$ cat src/rtl/data_mem_resp.sv
// Data-memory responder: single-port data array behind a 2-entry posted store buffer.
// Loads complete one cycle after they are accepted. A load takes the array port ahead
// of the buffer drain.
// Optional feature macro: STORE_FWD_EN. When it is defined, loads are forwarded from the
// store buffer. When it is undefined, a load whose address hits the buffer waits, with
// busy asserted, until the matching entries have drained.
module data_mem_resp #(
  parameter int unsigned ADDR_W = 8,
  parameter int unsigned DATA_W = 8
) (
  input  logic              clk,
  input  logic              start,
  input  logic              loadEn,
  input  logic              storEn,
  input  logic [ADDR_W-1:0] addr,
  input  logic [DATA_W-1:0] storData,
  output logic [DATA_W-1:0] loadData,
  output logic              ack,
  output logic              busy
);

  localparam int unsigned Depth = 2 ** ADDR_W;

  typedef enum logic [0:0] {StIdle, StLrsp} state_e;

  state_e            state_q, state_d;
  logic [1:0]        count_q, count_d;
  logic [ADDR_W-1:0] buf_addr_q [2];
  logic [ADDR_W-1:0] buf_addr_d [2];
  logic [DATA_W-1:0] buf_data_q [2];
  logic [DATA_W-1:0] buf_data_d [2];
  logic [DATA_W-1:0] load_data_q, load_data_d;
  logic [DATA_W-1:0] mem_q [Depth];

  logic              hit0, hit1;
  logic              load_stall, load_go, store_go, drain;
  logic [DATA_W-1:0] load_result;

  // Request decode: address hits, load acceptance, store acceptance and drain slot.
  always_comb begin
    hit0 = (count_q != 2'd0) && (buf_addr_q[0] == addr);
    hit1 = (count_q == 2'd2) && (buf_addr_q[1] == addr);
`ifdef STORE_FWD_EN
    load_stall = 1'b0;
`else
    // Without forwarding, a load must wait until the buffer no longer holds its address.
    load_stall = loadEn & (hit0 | hit1);
`endif
    load_go  = loadEn & ~load_stall;
    busy     = (count_q == 2'd2) | load_stall;
    store_go = storEn & ~busy;
    // The array port is free only when no load uses it this cycle.
    drain    = ~load_go & (count_q != 2'd0);
  end

  // Load result. The youngest matching entry wins. A drain never coincides with an
  // accepted load, so the buffer and the array together give the complete picture.
  always_comb begin
`ifdef STORE_FWD_EN
    if (hit1) begin
      load_result = buf_data_q[1];
    end else if (hit0) begin
      load_result = buf_data_q[0];
    end else begin
      load_result = mem_q[addr];
    end
`else
    load_result = mem_q[addr];
`endif
  end

  // FSM next state: every accepted load produces a response cycle in StLrsp.
  always_comb begin
    state_d = state_q;
    unique case (state_q)
      StIdle:  state_d = load_go ? StLrsp : StIdle;
      StLrsp:  state_d = load_go ? StLrsp : StIdle;
      default: state_d = StIdle;
    endcase
  end

  // Load data register. It holds its value between responses.
  always_comb begin
    load_data_d = load_data_q;
    if (load_go) begin
      load_data_d = load_result;
    end
  end

  // Store buffer next state. Entry 0 is the oldest. The buffer dequeues on a drain and
  // enqueues at the first free slot left after the dequeue.
  always_comb begin
    buf_addr_d = buf_addr_q;
    buf_data_d = buf_data_q;
    if (drain) begin
      buf_addr_d[0] = buf_addr_q[1];
      buf_data_d[0] = buf_data_q[1];
    end
    if (store_go) begin
      if ((count_q == 2'd1) && !drain) begin
        buf_addr_d[1] = addr;
        buf_data_d[1] = storData;
      end else begin
        buf_addr_d[0] = addr;
        buf_data_d[0] = storData;
      end
    end
    count_d = count_q + {1'b0, store_go} - {1'b0, drain};
  end

  // Control and buffer registers with synchronous reset.
  always_ff @(posedge clk) begin
    if (start) begin
      state_q     <= StIdle;
      count_q     <= 2'd0;
      load_data_q <= '0;
      buf_addr_q  <= '{default: '0};
      buf_data_q  <= '{default: '0};
    end else begin
      state_q     <= state_d;
      count_q     <= count_d;
      load_data_q <= load_data_d;
      buf_addr_q  <= buf_addr_d;
      buf_data_q  <= buf_data_d;
    end
  end

  // Data array write port. The array is not reset, and reset discards pending drains.
  always_ff @(posedge clk) begin
    if (!start && drain) begin
      mem_q[buf_addr_q[0]] <= buf_data_q[0];
    end
  end

  assign ack      = (state_q == StLrsp);
  assign loadData = load_data_q;

endmodule

$ cat config.mk
export PLATFORM = ihp-sg13g2
export DESIGN_NAME = data_mem_resp
export DESIGN_NICKNAME = d
export VERILOG_FILES = /design/src/rtl/data_mem_resp.sv
export SDC_FILE = /design/constraint.sdc
export NUM_CORES = 2
export LEC_CHECK = 0
export ABC_AREA = 1
export BUFFER_PORTS_ARGS = -buffer_cell sg13g2_buf_2
export CORE_MARGIN = 24
export CORE_UTILIZATION = 63
export CTS_BUF_LIST = sg13g2_buf_4 sg13g2_buf_8
export CTS_CLUSTER_SIZE = 4
export DETAILED_ROUTE_END_ITERATION = 16
export PLACE_DENSITY = 0.82
export REMOVE_ABC_BUFFERS = 1
export SYNTH_ARGS = -nofsm -noshare
export SYNTH_HDL_FRONTEND = slang
export SYNTH_SLANG_ARGS = --single-unit
$ cat constraint.sdc
create_clock -name clk -period 2.75 [get_ports clk]
set_clock_uncertainty 0.15 [all_clocks]
set_input_delay 0.1375 -clock clk [delete_from_list [all_inputs] [get_ports clk]]
set_output_delay 0.1375 -clock clk [all_outputs]
set_load 0.05 [all_outputs]
Yosys cells after proc, flatten, opt, wreduce, memory -nomap -nowiden
Memory sizes are Yosys's and may differ from the RTL's. A register that Yosys moved wholly into a read port is not among the register bits.
Cells that the tools add are included.
Widths: inputs -> output; s select.
{"block": "classes", "add_sub_neg": 2, "n_eq_ne": 4, "mux": 11, "n_bitwise": 9, "reduce_logical": 8}
{"op": "$mux 8", "count": 6}
{"op": "$mux 16", "count": 2}
{"op": "$eq 8x8->1", "count": 2}
{"op": "$and 1x1->1", "count": 4}
{"op": "$logic_and 1x1->1", "count": 4}
{"op": "$mux 1", "count": 3}
{"op": "$not 1->1", "count": 3}
{"op": "$add 2x1->2", "count": 1}
{"op": "$eq 2x1->1 const B", "count": 1}
{"op": "$eq 2x2->1 const B", "count": 1}
{"op": "$logic_not 1->1", "count": 2}
{"op": "$or 1x1->1", "count": 2}
{"op": "$reduce_and 2->1", "count": 1}
{"op": "$reduce_bool 2->1", "count": 1}
{"op": "$sub 2x1->2", "count": 1}
{"block": "totals", "reg_bits": 35, "mem_bits_rw": 2048, "in_bits": 20, "output_inout_bits": 10, "elab_cells": 41, "n_memories": 1}
{"memory": "mem_q", "words": 256, "word_bits": 8, "rd": 1, "rd_clocked_by_memory_dff": 1, "write_ports": 1, "line": "33", "text": "logic [DATA_W-1:0] mem_q [Depth];"}

Depth between registers and ports, before layout
{"block": "logic_depth", "word_depth": 12, "depth_mapped": 20, "mapped_depth_nobuf": 14}

Worst setup path before layout
No wires, ideal clock.
{"block": "synth_path", "path_type": "register to register", "startpoint": "register buf_addr_q[12] (netlist bit)", "endpoint": "memory mem_q[48][0]", "setup_time_ns": 0.118, "t_arrival_ns": 1.546, "required_time_ns": 2.482, "slack_ns": 0.936, "path_stages_with_launch": 20, "n_path_buf": 8, "synth_period_minus_slack_ns": 1.814, "cell_sequence": "dfrbpq_1 -> buf_8 -> xnor2_1 -> nand2_1 -> nor4_2 -> nand3_1 -> nand2_2 -> nor2b_2 -> buf_8 -> nor2_2 -> buf_8 -> nand4_1 -> buf_4 -> nor2_2 -> buf_8 -> buf_16 -> buf_16 -> buf_16 -> nand3_1 -> nand2_1"}
{"block": "synth_between", "elab_chain_cells": 11}
{"item": "start: declaration", "line": "28", "text": "logic [ADDR_W-1:0] buf_addr_q [2];"}
{"item": "start signal: assignment", "line": "123", "text": "buf_addr_q <= buf_addr_d;"}
{"item": "$eq 8x8->1", "line": "41", "text": "hit0 = (count_q != 2'd0) && (buf_addr_q[0] == addr);"}
{"item": "$logic_and 1x1->1", "line": "41"}
{"item": "$or 1x1->1", "line": "47", "text": "load_stall = loadEn & (hit0 | hit1);"}
{"item": "$and 1x1->1", "line": "47"}
{"item": "$not 1->1", "line": "49", "text": "load_go = loadEn & ~load_stall;"}
{"item": "$and 1x1->1", "line": "49"}
{"item": "$not 1->1", "line": "53", "text": "drain = ~load_go & (count_q != 2'd0);"}
{"item": "$and 1x1->1", "line": "53"}
{"item": "$logic_and 1x1->1", "line": "130", "text": "if (!start && drain) begin"}
{"item": "$mux 1", "line": "130"}
{"item": "$mux 1 (implied by the code)", "line": "131", "text": "mem_q[buf_addr_q[0]] <= buf_data_q[0];"}
{"item": "end: declaration", "line": "33"}
Parallel ways exist; a longest one is shown, timed or not.

Worst setup path in the final report
{"block": "layout_path", "startpoint": "input addr[1]", "endpoint": "register load_data_q[2] (netlist: loadData[2]), read port of mem_q"}
{"block": "layout_between", "elab_chain_cells": 6, "word_cells_on_any_way": 8, "classes_between": "2 x eq/ne; 4 x bitwise; 2 x reduce/logical"}
{"item": "start: declaration", "line": "15", "text": "input logic [ADDR_W-1:0] addr,"}
{"item": "$eq 8x8->1 (on tied branches)", "line": "41, 42"}
{"item": "$logic_and 1x1->1 (on tied branches)", "line": "41, 42"}
{"item": "$or 1x1->1", "line": "47"}
{"item": "$and 1x1->1", "line": "47"}
{"item": "$not 1->1", "line": "49"}
{"item": "$and 1x1->1", "line": "49"}
{"item": "end: declaration", "line": "32", "text": "logic [DATA_W-1:0] load_data_q, load_data_d;"}
Parallel ways exist; a longest one is shown, timed or not.
A chain may end at the register's enable or synchronous reset.

==> flow_metrics.py <==
metrics = {
    "worst_setup_path": {
        "cp-start-kind": "input port",
        "cp-end-kind": "register",
        "path_class": "in -> reg",
        "cp.required_ns": 3.04,
        "critPathMaxFanout": 8,
        "arrival_ns": 3.01,
    },
    "clocking": {
        "cts.sinks": 2091,
        "clk_pin_slew_worst_paths_ns": 0.02,
        "post-cts-setup-buffer-count": 0,
        "clock_path_buffers": 4,
        "htree_levels": 7,
        "cts_tree": "done",
        "numCtsBuffers": 668,
        "clock_latency_ns": 0.55,
        "cts-root-buf": "buf_8",
    },
    "timing": {
        "min_period_ns": 2.72,
        "max_freq_ghz": 0.367,
        "drv_slew": 0,
        "setup_violations": 0,
        "finalSetupTns_ns": 0,
        "rsz0062_at_grt": "no",
        "fin_crit_sh": 0.991,
        "drv_fanout": 2,
        "slew_headroom": 0.728,
        "worstMarginPinSlew_ns": 0.681,
        "hold_viol": 0,
    },
    "final_layout": {
        "final_core_util": 0.730,
        "register_area_mm2": 0.102,
        "final_nets": 18200,
        "layout_commonest_cell": "nand2_1",
        "drive_gt1_frac": 0.0782,
        "nFillCells": 15600,
        "mostFrequentLayoutCells": "nand2_1, nand3_1, dfrbpq_1, tiehi, buf_1",
        "multiInputGateArea_mm2": 0.0877,
        "area_delta_synth_final_pct": 15.3,
    },
    "route": {
        "wl_per_cell_um": 27.5,
        "drt_iter0_drc": 8503,
        "route.detailed.drc": 0,
        "wirelength_um": 503000,
        "avgViaCountPerCell": 5.95,
        "dr_total_vias": 109000,
        "first_pass_iters": 5,
        "ant_nets": 0,
    },
    "power_and_ir_drop": {
        "p_sw_frac": 0.208,
        "p_leak_nw": 7000,
        "power_w": 0.0811,
        "power_density_mw_per_mm2": 331,
        "clkPwrFrac": 0.371,
        "switchingPower_w": 0.0169,
        "power_frac_seq": 0.527,
        "combPwrFrac": 0.103,
        "peakVddDrop_v": 0.0147,
        "p_int_w": 0.0642,
    },
    "synth": {
        "synth_comb_area_leader": "simple AND/OR/NAND/NOR gates",
        "syn_area_per_cell_um2": 14.5,
        "ys_types": 30,
        "ys_seq_area_frac": 0.482,
        "ys_warn_count": 1,
        "synth-simple-area-share": 0.380,
        "muxShareOfSynthArea": 0,
        "synth-seq-cells": 2091,
        "syn_area_mm2": 0.213,
        "synth-compound-area-share": 0.0316,
        "synthXorXnorAreaFrac": 0.000887,
        "syn_inst": 14700,
    },
    "global_routing": {
        "grt_pass1_vias": 104000,
        "grt_max_degree": 17,
        "grt_use_metal4": 0.0106,
        "grt_overflow": 0,
        "grt_pass1_wl_um": 754000,
        "grt_use_total": 0.158,
        "grtUsagemetal3": 0.252,
        "grt.busiest_layer": "Metal2",
        "grt_use_metal2": 0.383,
        "antenna_found_initial": 3,
    },
    "floorplan": {
        "num_io_pins": 30,
        "start_util": 0.633,
        "die_y_um": 629,
        "tap_cells": 0,
        "rows": 153,
        "core_mm2": 0.336,
        "die-width_um": 629,
        "dieArea_mm2": 0.396,
    },
    "outcome": {
        "violations": "max-fanout violations",
        "outcome": "finished with violations",
    },
    "worst_hold_path": {
        "hold_path_class": "reg -> reg",
    },
    "placed_design": {
        "dp_hpwl_um": 377000,
        "routabilityCongestion": 0.498,
        "portBuffers": 29,
    },
    "flow_run": {
        "drv_cap": 0,
    },
}
==> path summary, 6_finish.rpt <==
path	from	endpoint	slack [ns]	cells past startpoint
worst max-delay path	addr[1]	loadData[2]$_SDFFE_PP0P_	0.03	15
worst min-delay path	mem_q[194][1]$_DFFE_PP_	mem_q[194][1]$_DFFE_PP_	0.13	2
worst max register to register	count_q[0]$_SDFF_PP0_	buf_addr_q[1]$_SDFFE_PP0P_	0.16	11
worst min register to register	mem_q[194][1]$_DFFE_PP_	mem_q[194][1]$_DFFE_PP_	0.13	2
==> cell type report <==
| type | instances | share of cell area |
|---|---|---|
| Sequential cell | 2091 | 0.418 |
| Clock inverter | 1 | 0.0000222 |
| Antenna cell | 4 | 0.0000888 |
| Clock buffer | 745 | 0.0717 |
| Timing Repair Buffer | 2273 | 0.0804 |
| Inverter | 484 | 0.0108 |
| Multi-Input combinational cell | 10600 | 0.357 |
| Tie cell | 2091 | 0.0619 |
==> routing by layer <==
| metal | routed length, um | vias to the layer above |
|---|---|---|
| Metal5 | 1690 | - |
| Metal4 | 43000 | 154 |
| Metal3 | 220000 | 5494 |
| Metal1 | - | 54000 |
| Metal2 | 238000 | 49100 |
==> synthesized netlist by cell type (all sizes together) <==
| cell | number | area share |
|---|---|---|
| o21ai | 310 | 0.013 |
| nand3 | 3218 | 0.14 |
| inv | 484 | 0.012 |
| xnor2 | 3 | 0.00020 |
| nor2 | 420 | 0.015 |
| a21oi | 420 | 0.018 |
| nand4 | 4 | 0.00020 |
| dfrbpq | 2091 | 0.48 |
| nor3 | 136 | 0.0058 |
| nor4 | 2 | 0.00020 |
| a221oi | 2 | 0.00014 |
| nand3b | 223 | 0.013 |
| a21o | 6 | 0.00036 |
| nand2 | 5067 | 0.18 |
| nor2b | 35 | 0.0015 |
| xor2 | 10 | 0.00068 |
| nand2b | 727 | 0.031 |
| buf | 1540 | 0.094 |
| and2 | 1 | 0.000043 |
| tiehi | 1 | 0.000034 |
==> sequential cells by signal, indices dropped and copies added, names as in the netlist <==
signal      count
ack             1
buf_data_q     16
loadData        8
count_q         2
buf_addr_q     16
mem_q        2048
==> critical path, stage by stage <==
cell and delay [ns]:
dlygate4sd3_1 0.35, buf_2 0.13, buf_2 0.21, buf_4 0.23, buf_1 0.22, buf_1 0.25, nand3_1 0.18, nand3_1 0.12
nand3_1 0.29, nand3_1 0.09, nand3_1 0.32, nand3_1 0.14, nand2_1 0.18, nor2b_1 0.10, nor2b_1 0.05
==> through the flow <==
| step | instance area (um^2) | cells | setup slack [ns] | hold slack (ns) |
|---|---|---|---|---|
| 3_5_place_dp | 227000 | 17500 | -0.383 | 0.126 |
| 6_report | 245000 | 18300 | 0.0257 | 0.132 |
| 4_1_cts | 245000 | 18300 | 0.0207 | 0.0288 |
| 2_1_floorplan | 208000 | 15300 | -5.07 | 0.0434 |
| 5_1_grt | 245000 | 18300 | 0.0149 | 0.101 |
| 3_3_place_gp | 227000 | 17500 | -0.203 | 0.122 |
==> logic make-up (layout without fill, tap and decap cells) <==
family	after synthesis	count (layout)
other cells	1	2095
xor+xnor	13	13
flops	2091	2091
buf+inv	2024	3503
simple gates	9833	9833
compound gates	738	738
==> what timing repair did <==
action,CTS,global route
gates resized for setup,0,1
endpoints found under the hold margin,36,1
hold buffers,34,1
endpoints found under the setup margin,0,1
==> power groups by stage <==
| stage | clock, W | sequential [W] | combinational (W) |
|---|---|---|---|
| final | 0.0301 | 0.0427 | 0.00832 |
| after global routing | 0.0312 | 0.0427 | 0.00899 |
| after CTS | 0.0298 | 0.0427 | 0.00807 |
| after detailed placement | 0 | 0.0430 | 0.00795 |
| after global placement | 0 | 0.0430 | 0.00786 |
| after floorplan | 0 | 0.0436 | 0.00292 |
Note: power is estimated with default switching activity, not from simulation.
